--- src/rtl/zbt_pkg.sv ---
// zbt_pkg: shared ZBT frame-buffer constants, sideband types and address/lane helpers
package zbt_pkg;

    localparam int ZBT_ADDR_W   = 19;
    localparam int ZBT_DATA_W   = 36;
    localparam int PIX_W        = 9;
    localparam int PIX_PER_WORD = 4;

    typedef struct packed {
        logic       act;
        logic [1:0] lane;
    } pix_tag_t;

    typedef struct packed {
        logic hsync;
        logic vsync;
        logic blank;
    } sync_t;

    // Word address of pixel (x, y); the writer side uses the same mapping.
    function automatic logic [ZBT_ADDR_W-1:0] zbt_word_addr(input logic [9:0] x, input logic [9:0] y);
        return {1'b0, y, x[9:2]};
    endfunction

    // Lane 0 sits in the top bits of the word, lane 3 in the bottom bits.
    function automatic logic [PIX_W-1:0] lane_pixel(input logic [ZBT_DATA_W-1:0] word, input logic [1:0] lane);
        return PIX_W'(word >> (PIX_W * (PIX_PER_WORD - 1 - int'(lane))));
    endfunction

endpackage

--- src/rtl/zbt_frame_reader_if.sv ---
// zbt_frame_reader_if: ZBT read-port bus between the display reader and the memory
interface zbt_frame_reader_if;
    import zbt_pkg::*;

    logic [ZBT_ADDR_W-1:0] zbt_read_addr;
    logic                  zbt_read_req;
    logic [ZBT_DATA_W-1:0] zbt_read_data;

    modport master (output zbt_read_addr, output zbt_read_req, input zbt_read_data);
    modport slave  (input zbt_read_addr, input zbt_read_req, output zbt_read_data);

endinterface

--- src/rtl/zbt_delay_line.sv ---
// zbt_delay_line: fixed-depth shift register used to align sideband with ZBT read data
module zbt_delay_line #(
    parameter int W = 1,
    parameter int D = 1
) (
    input  logic         clk,
    input  logic         rst_n,
    input  logic [W-1:0] d,
    output logic [W-1:0] q
);

    logic [W-1:0] sr [D];

    // Shift one stage per clock; reset flushes every stage to zero.
    always_ff @(posedge clk or negedge rst_n) begin
        if (!rst_n) begin
            for (int i = 0; i < D; i++) sr[i] <= '0;
        end else begin
            sr[0] <= d;
            for (int i = 1; i < D; i++) sr[i] <= sr[i-1];
        end
    end

    assign q = sr[D-1];

endmodule

--- src/rtl/zbt_frame_reader.sv ---
// zbt_frame_reader: issues one ZBT read per 4 active pixels and unpacks the words into a pixel stream
module zbt_frame_reader
    import zbt_pkg::*;
#(
    parameter int H_ACTIVE     = 1024,
    parameter int V_ACTIVE     = 768,
    parameter int READ_LATENCY = 2
) (
    input  logic                 clk,
    input  logic                 rst_n,
    input  logic                 enable,
    input  logic [10:0]          hcount,
    input  logic [9:0]           vcount,
    input  logic                 hsync_in,
    input  logic                 vsync_in,
    input  logic                 blank_in,
    zbt_frame_reader_if.master   zbt,
    output logic [PIX_W-1:0]     pixel,
    output logic                 hsync_out,
    output logic                 vsync_out,
    output logic                 blank_out
);

    logic                  act;
    pix_tag_t              tag_in, tag_d;
    sync_t                 sync_in, sync_d;
    logic [ZBT_DATA_W-1:0] hold;

    assign act     = enable && (32'(hcount) < H_ACTIVE) && (32'(vcount) < V_ACTIVE);
    assign tag_in  = '{act: act, lane: hcount[1:0]};
    assign sync_in = '{hsync: hsync_in, vsync: vsync_in, blank: blank_in};

    // Address follows the scan every clock; only lane-0 active pixels are real reads.
    always_ff @(posedge clk or negedge rst_n) begin
        if (!rst_n) begin
            zbt.zbt_read_addr <= '0;
            zbt.zbt_read_req  <= 1'b0;
        end else begin
            zbt.zbt_read_addr <= zbt_word_addr(hcount[9:0], vcount);
            zbt.zbt_read_req  <= act && (hcount[1:0] == 2'd0);
        end
    end

    zbt_delay_line #(.W($bits(pix_tag_t)), .D(READ_LATENCY)) u_tag_dly (
        .clk   (clk),
        .rst_n (rst_n),
        .d     (tag_in),
        .q     (tag_d)
    );

    zbt_delay_line #(.W($bits(sync_t)), .D(READ_LATENCY)) u_sync_dly (
        .clk   (clk),
        .rst_n (rst_n),
        .d     (sync_in),
        .q     (sync_d)
    );

    // Lane 0 takes the fresh word and keeps it for lanes 1..3; inactive pixels are forced to 0.
    always_ff @(posedge clk or negedge rst_n) begin
        if (!rst_n) begin
            hold      <= '0;
            pixel     <= '0;
            hsync_out <= 1'b0;
            vsync_out <= 1'b0;
            blank_out <= 1'b0;
        end else begin
            hold      <= (tag_d.act && tag_d.lane == 2'd0) ? zbt.zbt_read_data : hold;
            pixel     <= !tag_d.act ? '0 :
                         (tag_d.lane == 2'd0) ? lane_pixel(zbt.zbt_read_data, 2'd0) :
                         lane_pixel(hold, tag_d.lane);
            hsync_out <= sync_d.hsync;
            vsync_out <= sync_d.vsync;
            blank_out <= sync_d.blank | ~tag_d.act;
        end
    end

endmodule

--- src/flat_wrapper.sv ---
// flat-port wrapper written by rule: the top's interface ports become plain ports
module zbt_frame_reader_flat import zbt_pkg::*;
#(
    parameter int H_ACTIVE     = 1024,
    parameter int V_ACTIVE     = 768,
    parameter int READ_LATENCY = 2
)
  (clk, rst_n, enable, hcount, vcount, hsync_in, vsync_in, blank_in, pixel, hsync_out, vsync_out, blank_out, zbt_zbt_read_addr, zbt_zbt_read_req, zbt_zbt_read_data);
  zbt_frame_reader_if zbt_i ();
  input  logic clk;
  input  logic rst_n;
  input  logic enable;
  input  logic [10:0] hcount;
  input  logic [9:0] vcount;
  input  logic hsync_in;
  input  logic vsync_in;
  input  logic blank_in;
  output logic [PIX_W-1:0] pixel;
  output logic hsync_out;
  output logic vsync_out;
  output logic blank_out;
  output wire logic [$bits(zbt_i.zbt_read_addr)-1:0] zbt_zbt_read_addr;
  output wire logic [$bits(zbt_i.zbt_read_req)-1:0] zbt_zbt_read_req;
  input wire logic [$bits(zbt_i.zbt_read_data)-1:0] zbt_zbt_read_data;
  assign zbt_zbt_read_addr = zbt_i.zbt_read_addr;
  assign zbt_zbt_read_req = zbt_i.zbt_read_req;
  assign zbt_i.zbt_read_data = zbt_zbt_read_data;
  zbt_frame_reader #(.H_ACTIVE(H_ACTIVE), .V_ACTIVE(V_ACTIVE), .READ_LATENCY(READ_LATENCY)) u_core (.clk(clk), .rst_n(rst_n), .enable(enable), .hcount(hcount), .vcount(vcount), .hsync_in(hsync_in), .vsync_in(vsync_in), .blank_in(blank_in), .zbt(zbt_i), .pixel(pixel), .hsync_out(hsync_out), .vsync_out(vsync_out), .blank_out(blank_out));
endmodule
--- config.mk ---
export PLATFORM = ihp-sg13g2
export DESIGN_NAME = zbt_frame_reader_flat
export DESIGN_NICKNAME = d
export VERILOG_FILES = /design/src/rtl/zbt_pkg.sv /design/src/rtl/zbt_frame_reader_if.sv /design/src/rtl/zbt_delay_line.sv /design/src/rtl/zbt_frame_reader.sv /design/src/flat_wrapper.sv
export SDC_FILE = /design/constraint.sdc
export NUM_CORES = 1
export LEC_CHECK = 0
export BUFFER_PORTS_ARGS = -buffer_cell sg13g2_buf_2
export CELL_PAD_IN_SITES_DETAIL_PLACEMENT = 1
export CELL_PAD_IN_SITES_GLOBAL_PLACEMENT = 1
export CORE_MARGIN = 20
export CORE_UTILIZATION = 45
export DETAILED_ROUTE_END_ITERATION = 10
export PLACE_DENSITY = 0.9
export RECOVER_POWER = 100
export SYNTH_ARGS = -nofsm -noshare
export SYNTH_HDL_FRONTEND = slang
export SYNTH_HIERARCHICAL = 1
export SYNTH_SLANG_ARGS = --single-unit
--- constraint.sdc ---
create_clock -name clk -period 1.6 [get_ports clk]
set_clock_uncertainty 0.2 [all_clocks]
set_input_delay 0.24 -clock clk [delete_from_list [all_inputs] [get_ports clk]]
set_output_delay 0.24 -clock clk [all_outputs]
set_load 0.005 [all_outputs]
Yosys cells after proc, flatten, opt, wreduce, memory -nomap -nowiden
Index checks and enable logic that the tools add are counted.

Output and inout bits: 32. Latch bits: 0. Memory bits (read-only): 0. Bits of input ports: 63. Bits in registers: 79. Bits in writable memories: 0. Memories kept: 0. Logic and storage cells: 26.

Bitwise operators: 2. Add/sub/neg operators: 1. Divide/modulo/power cells: 0. Muxes and demuxes: 2. Order comparisons: 2. Shift operators: 1. Reductions and logical operators: 6. Eq/ne operators: 0. Multipliers: 1.

Operator list (number): right shift 36 x 32 -> 9 bit (1); multiplier 5 x 32 -> 32 bit, first input constant (1); two-way mux 9 bit (2); < comparator 11 bit, second input constant (1); < comparator 10 bit, second input constant (1); logical AND 1 bit (4); zero test 2 bit (2); subtractor 2 x 2 -> 3 bit, first input constant (1); inverter 1 bit (1); OR 1 bit (1).

Longest topological paths before layout
Gate-level depths: netlist (run 1).

Depth in word-level cells: 5. Gate-level depth with buffers: 6.

Hierarchy
The synthesis (run 1) kept the hierarchy.

By module, submodules not included: zbt_frame_reader (instances 1, seq. area each 2841.4 µm², area each 4047.9 µm², cells an instance 118); zbt_delay_line (instances 2, seq. area each 293.9 µm², area each 315.7 µm², cells an instance 9).

Worst setup path after synthesis (run 1)
OpenSTA, ideal clock, no wires.

Path kind: reg-to-reg. Start: register u_core.u_tag_dly.sr, in the netlist u_core/u_tag_dly/q[1]. End: register u_core.hold[5]. Arrival: 784 ps. Path slack: 495 ps. Clock period less this slack: 1105 ps. Stages on the path, launching flop included: 7. Buffers on the path: 4. Cell sequence: dfrbpq_1 > buf_1 > buf_16 > nor3_2 > buf_8 > buf_16 > mux2_1.

Word-level cells in the longest chain between the ends: 2.

RTL lines: start, declared (RTL line zbt_delay_line.sv:12) `logic [W-1:0] sr [D];`; zero test 2 bit (RTL line zbt_frame_reader.sv:67) `hold <= (tag_d.act && tag_d.lane == 2'd0) ? zbt.zbt_read_data : hold;`; logical AND 1 bit (RTL line zbt_frame_reader.sv:67); end signal, assigned (RTL line zbt_frame_reader.sv:67); end, declared (RTL line zbt_frame_reader.sv:27) `logic [ZBT_DATA_W-1:0] hold;`.

No other way between the ends. A chain may end at the register's enable or synchronous reset.

Worst setup path after layout (run 1)
Start: register u_core.u_tag_dly.sr, in the netlist u_core/u_tag_dly/q[2]. End: register u_core.hold[8].

Word-level cells in the longest chain between the ends: 1.

RTL lines (RTL line): logical AND 1 bit (zbt_frame_reader.sv:67).

No other way between the ends.

==> reports/qor.yml, run 1 <==
sta:
  hold_viol_final: 0
  grt_setup_unrepaired: "no"
  whs_ns: 0.0348
  setup_tns_ns: 0
  tightest_slew_ns: 0.405
  slew_headroom: 0.838
  slew_viol_final: 0
  period_share: 0.849
  finalCriticalPeriod_ns: 1.36
  max_freq_ghz: 0.736
  drv_fanout: 1
  finalSetupViolations: 0
die:
  core_mm2: 0.0100
  start_util: 0.468
  rows: 26
  boundaryPins: 95
  die-area_mm2: 0.0202
  n_tap_cell: 0
  die_x_um: 142
  fp.dieH_um: 142
power_and_ir_drop:
  p_int_mw: 3.63
  p_seq_frac: 0.615
  share_comb_of_total_power: 0.089
  ir_drop_mv: 4.99
  switching_share: 0.165
  p_leak_nw: 230
  p_clk_frac: 0.296
  power_density_mw_per_mm2: 637
  switchingPower_mw: 0.718
route:
  routed_wl_um: 12400
  metal2Wirelength_um: 7060
  drt-vias-per-instance: 5.59
  vias: 1821
  wl_metal3_um: 5130
  avgRoutedWirePerCell_um: 37.9
  ant_nets: 0
  drc: 0
  dr.pass1.iters: 4
  first_iter_violations: 86
  metal4_length_um: 175
global_route:
  grt_max_degree: 17
  grt_util_all_layers: 0.0863
  overflow: 0
  antenna_found_initial: 0
  grt_pass1_wl_um: 17500
  grt_pass1_vias: 1994
clocking:
  cts_tree: "done"
  post_cts_resized: 0
  clock-root-buffer: "buf_4"
  numCtsBuffers: 17
  path_clk_slew_ns: 0.04
  cts.sinks: 70
  worstSkewPairLatency_ns: 0.33
  htree_levels: 4
  ctsLongestPathBuffers: 2
yosys:
  ys_warn_count: 6
  synth.avg_cell_area_um2: 34.4
  yosysSeqAreaShare: 0.733
  syn_nets: 199
  ys_ff_latch: 70
  synth.cell_area_mm2: 0.00468
  synthCells: 136
  ys_types: 13
layout:
  drive_gt1_frac: 0.221
  n_antenna_cell: 0
  final_cell_mix: "dfrbpq_1, dlygate4sd3_1, buf_1, buf_2, mux2_1"
  fin_nets: 381
  final_common_cell: "dfrbpq_1"
  area_delta_synth_final_pct: 46.1
  fin_util: 0.683
critical_path:
  slowest_delay_ns: 0.33
  worstSetupStartpoint: "u_core/u_tag_dly/q[2]"
  path_cells: "inv_1 -> nor3_2 -> buf_1 -> mux2_1"
  path_max_fanout: 7
  crit_path_end_kind: "flop"
  crit_arrival_ns: 1.37
  reg2reg_slack_ns: 0.24
  crit_required_ns: 1.61
  r2r_start: "u_core/u_tag_dly/q[2]"
  critPathKind: "reg -> reg"
  cp_slowest_cell: "nor3_2"
  crit_path_start_kind: "flop"
run_status:
  outcome: "finished, violations left"
  violations: "max-fanout violations"
worst_hold_path:
  hold_path.startpoint: "zbt_zbt_read_data[32]"
  holdCritPathClass: "in -> reg"
place:
  dp_hpwl_um: 6970
  io_buffers: 93
  place_congestion: 0.526
flow_run:
  max_cap_viol_count: 0
logic make-up (layout without fill, tap and decap cells):
kind of cell    after synthesis  in the layout  synth area share
flops                        70             70             0.733
mux                          36             36             0.178
simple gates                 14             14            0.0283
buf+inv                      14            204            0.0574
other cells                   1              1           0.00155
compound gates                1              1           0.00194
final cells by class:
cell class	count	area [um2]
Sequential cell	70	3430
Fill cell	537	3170
Timing Repair Buffer	176	1970
Multi-Input combinational cell	51	974
Clock buffer	17	392
Clock inverter	10	54.4
Tie cell	1	7.26
Inverter	1	5.44
synthesized netlist by cell type:
cell type   n  share of area
nand2b_1    2         0.0039
dfrbpq_1   70           0.73
mux4_1      9          0.073
inv_1       1         0.0012
nor3_2      1         0.0035
a21oi_1     1         0.0019
and2_1     10          0.019
buf_8       1         0.0050
buf_16      4          0.039
tielo       1         0.0016
buf_1       8          0.012
nor2_1      1         0.0016
mux2_1     27           0.10
critical path: cells and delay by family, from the launching register on:
kind,cells,cell delay [ns]
mux,1,0.19
buf+inv,2,0.25
flops,1,0.26
simple gates,1,0.33
path summary, 6_finish.rpt:
check                      cells past startpoint                           end
max                                            4                u_core/hold[8]
min                                            3               u_core/pixel[5]
max reg2reg                                    4                u_core/hold[8]
min reg2reg                                    1              u_core/blank_out
max in group asynchronous                      4        u_core/u_sync_dly/q[1]
min in group asynchronous                      2  u_core/zbt.zbt_read_addr[16]
power by group through the flow:
stage	clock, mW	combinational (mW)	sequential [mW]
2_1_floorplan	0	0.172	2.66
3_3_place_gp	0	0.276	2.68
3_5_place_dp	0	0.285	2.69
4_1_cts	1.27	0.381	2.67
5_1_grt	1.38	0.410	2.69
6_report	1.29	0.387	2.68
through the flow:
stage / setup slack [ns] / power [mW] / cells / area [um2]
final: 0.242 / 4.35 / 326 / 6830
after detailed placement: 0.306 / 2.97 / 238 / 5470
after floorplan: 0.495 / 2.83 / 136 / 4680
after global placement: 0.326 / 2.96 / 238 / 5470
after global routing: 0.141 / 4.48 / 326 / 6830
after CTS: 0.283 / 4.32 / 326 / 6920
metal layers:
layer / global-route usage / part of all wire
Metal5: 0 / 0
Metal3: 0.122 / 0.41
Metal2: 0.236 / 0.57
Metal4: 0.00141 / 0.014
flip-flops by register name (all words and copies together) (netlist names):
| name | flops |
|---|---|
| u_core/u_sync_dly/sr | 3 |
| u_core/hsync_out | 1 |
| u_core/vsync_out | 1 |
| u_core/zbt.zbt_read_addr | 18 |
| u_core/u_sync_dly/q | 3 |
| u_core/zbt.zbt_read_req | 1 |
| u_core/u_tag_dly/sr | 3 |
| u_core/u_tag_dly/q | 3 |
| u_core/blank_out | 1 |
| u_core/hold | 27 |
| u_core/pixel | 9 |
timing repair:
action | in CTS | in global routing
setup buffers | 0 | 0
hold buffers | 61 | 0
hold endpoints to repair | 62 | 0
Note: power is estimated with default switching activity, not from simulation.
==> inputs of run 2 (changes only) <==
--- a/config.mk
+++ b/config.mk
@@ -9,9 +9,9 @@
 export CELL_PAD_IN_SITES_DETAIL_PLACEMENT = 1
 export CELL_PAD_IN_SITES_GLOBAL_PLACEMENT = 1
 export CORE_MARGIN = 20
-export CORE_UTILIZATION = 45
+export CORE_UTILIZATION = 42
 export DETAILED_ROUTE_END_ITERATION = 10
-export PLACE_DENSITY = 0.9
+export PLACE_DENSITY = 0.85
 export RECOVER_POWER = 100
 export SYNTH_ARGS = -nofsm -noshare
 export SYNTH_HDL_FRONTEND = slang
==> constraint.sdc (replaced) <==
create_clock -name clk -period 1.35 [get_ports clk]
set_clock_uncertainty 0.2 [all_clocks]
set_input_delay 0.2025 -clock clk [delete_from_list [all_inputs] [get_ports clk]]
set_output_delay 0.2025 -clock clk [all_outputs]
set_load 0.005 [all_outputs]
==> run 2 against run 1 <==
Effect of this change: the flow finishes with violations (negative hold slack, max-fanout violations); sequential power is 18% higher; register-to-register slack worse by 0.10 ns; power is 17% higher; utilization is 4.9 points lower; final cell count stayed put; clock power is 14% higher; combinational power is 16% higher; worst setup slack worse by 0.12 ns; final area is 0.34% lower; clock-buffer cell count stayed put; critical path type is now in -> reg; critical endpoint is now u_core/zbt.zbt_read_req.
==> reports/qor.yml, run 2 (synthesized netlist as in run 1, its figures left out) <==
run_status:
  outcome: "finished, violations left"
  violations: "negative hold slack, max-fanout violations"
power_and_ir_drop:
  ir_drop_mv: 7.77  # +56%
  p_leak_nw: 281  # +22%
  power_density_mw_per_mm2: 746  # +17%
worst_hold_path:
  hold_path.startpoint: "u_core/u_sync_dly/sr[4]"
  holdCritPathClass: "reg -> reg"
  holdPathStages: 0  # -3
  holdPathEnd: "u_core/u_sync_dly/q[1]"
layout:
  final_cell_mix: "dfrbpq_1, buf_2, dlygate4sd3_1, buf_1, mux2_1"
  final_common_cell: "dfrbpq_1"
  stdcell_area_mm2: 0.00681  # -0.34%
  drive_gt1_frac: 0.245  # +0.0245
  largest_register_ff_count: 27  # unchanged
  area_delta_synth_final_pct: 45.6
  fin_nets: 381  # unchanged
  largestRegisters: "u_core/hold (27), u_core/zbt.zbt_read_addr (18), u_core/pixel (9)"
  largest_register: "u_core/hold"
  n_antenna_cell: 0  # unchanged
sta:
  max_freq_ghz: 0.811
  drv_fanout: 1  # unchanged
  whs_ns: -0.00237  # -0.0372 ns
  finalSetupViolations: 0  # unchanged
  slew_headroom: 0.903  # +0.0644
  setup_tns_ns: 0  # unchanged
  finalCriticalPeriod_ns: 1.23
  worst_slack_ns: 0.117  # -0.124 ns
  tightest_slew_ns: 0.243  # -0.162 ns
  grt_setup_unrepaired: "no"
  hold_viol_final: 1  # +1
  slew_viol_final: 0  # unchanged
  period_share: 0.913
global_route:
  grt_pass1_vias: 1978  # -0.80%
  grt_util_all_layers: 0.0726  # -0.0136
  overflow: 0  # unchanged
  grt_max_degree: 17  # unchanged
  grt_pass1_wl_um: 16100  # -8.3%
  antenna_found_initial: 0  # unchanged
route:
  vias: 1721  # -5.5%
  first_iter_violations: 86  # unchanged
  avgRoutedWirePerCell_um: 33.0  # -13%
  dr.pass1.iters: 4  # unchanged
  drt-vias-per-instance: 5.28  # -5.5%
  ant_nets: 0  # unchanged
  routed_wl_um: 10800  # -13%
  drc: 0  # unchanged
critical_path:
  reg2reg_slack_ns: 0.14  # -0.10 ns
  crit_arrival_ns: 1.25  # -0.12 ns
  path_cells: "dlygate4sd3_1 -> buf_2 -> nand2b_1 -> dlygate4sd3_1 -> a21oi_1 -> and2_1"
  crit_required_ns: 1.37  # -0.24 ns
  crit_path_start_kind: "input port"
  slowest_delay_ns: 0.38  # +0.05 ns
  crit_path_end_kind: "flop"
  r2r_cells: 4  # unchanged
  path_max_fanout: 2  # -5
  rr_endpoint: "u_core/hold[11]"
  cp_slowest_cell: "dlygate4sd3_1"
  critPathKind: "in -> reg"
  r2r_start: "u_core/u_tag_dly/q[2]"
  path_common_cell: "dlygate4sd3_1"
clocking:
  worstSkewPairLatency_ns: 0.33  # about the same
  cts.sinks: 70  # unchanged
  cts_tree: "done"
  clock-root-buffer: "buf_4"
  htree_levels: 4  # unchanged
  path_clk_slew_ns: 0.03  # about the same
  ctsLongestPathBuffers: 2  # unchanged
  numCtsBuffers: 17  # unchanged
  cts_setup_buffers: 0  # unchanged
place:
  io_buffers: 93  # unchanged
  place_congestion: 0.543  # +3.3%
  place_ws_ns: 0.165  # -0.141 ns
  placed_cell_area_mm2: 0.00545  # -0.36%
  dp_hpwl_um: 6960  # -0.10%
die:
  rows: 27  # +3.8%
  n_tap_cell: 0  # unchanged
  boundaryPins: 95  # unchanged
  core_mm2: 0.0107  # +7.3%
  start_util: 0.436  # -0.0317
  die_x_um: 146  # +2.5%
  die-area_mm2: 0.0212  # +5.1%
  fp.dieH_um: 146  # +2.5%
flow_run:
  max_cap_viol_count: 0  # unchanged
[run 2: metrics by stage]
stage | power [mW] | hold WS, ns | cells | util
after floorplan | 3.36 | -0.0164 | 136 | -
after global placement | 3.51 | -0.0155 | 239 | 0.508
after detailed placement | 3.53 | -0.0142 | 239 | 0.508
after CTS | 5.11 | 0.00104 | 325 | 0.640
after global routing | 5.25 | 0.00200 | 326 | 0.635
final | 5.08 | -0.00237 | 326 | 0.635
[run 2: how the worst max path moves through the flow]
stage,from,end,slack (ns)
floorplan,u_core/u_tag_dly/q[1],u_core/hold[5],0.24
global placement,u_core/u_tag_dly/q[2],u_core/hold[22],0.22
detailed placement,u_core/u_tag_dly/q[1],u_core/pixel[0],0.16
CTS,u_core/u_tag_dly/q[1],u_core/pixel[0],0.15
global route,u_core/u_tag_dly/q[2],u_core/hold[11],0.07
finish,enable,u_core/zbt.zbt_read_req,0.12
[run 2: critical path: cells and delay by family]
family          cells  cell delay (ns)
compound gates      1             0.10
simple gates        2             0.14
buf+inv             3             0.80
[run 2: report_power, final]
| group | switching (mW) | internal, mW |
|---|---|---|
| Combinational | 0.137 | 0.312 |
| Clock | 0.555 | 0.914 |
| Sequential | 0.0818 | 3.08 |
| Total | 0.774 | 4.31 |
[run 2: layout make-up]
class	instances	area (um2)
timing repair buffer	176	1950
inverter	1	5.44
clock inverter	10	54.4
fill	586	3920
clock buffer	17	392
sequential	70	3430
multi-input combinational	51	974
tie	1	7.26
[run 2: what timing repair did]
item                      in CTS  in global routing
hold endpoints to repair      60                  1
gates resized for setup        0                  0
hold buffers                  59                  1
[run 2: routing by layer]
| layer | GRT usage | up-vias | wire length (um) |
|---|---|---|---|
| Metal1 | - | 905 | - |
| Metal2 | 0.199 | 801 | 6460 |
| Metal3 | 0.103 | 15 | 4230 |
| Metal4 | 0 | 0 | 78 |
| Metal5 | 0 | - | 0 |
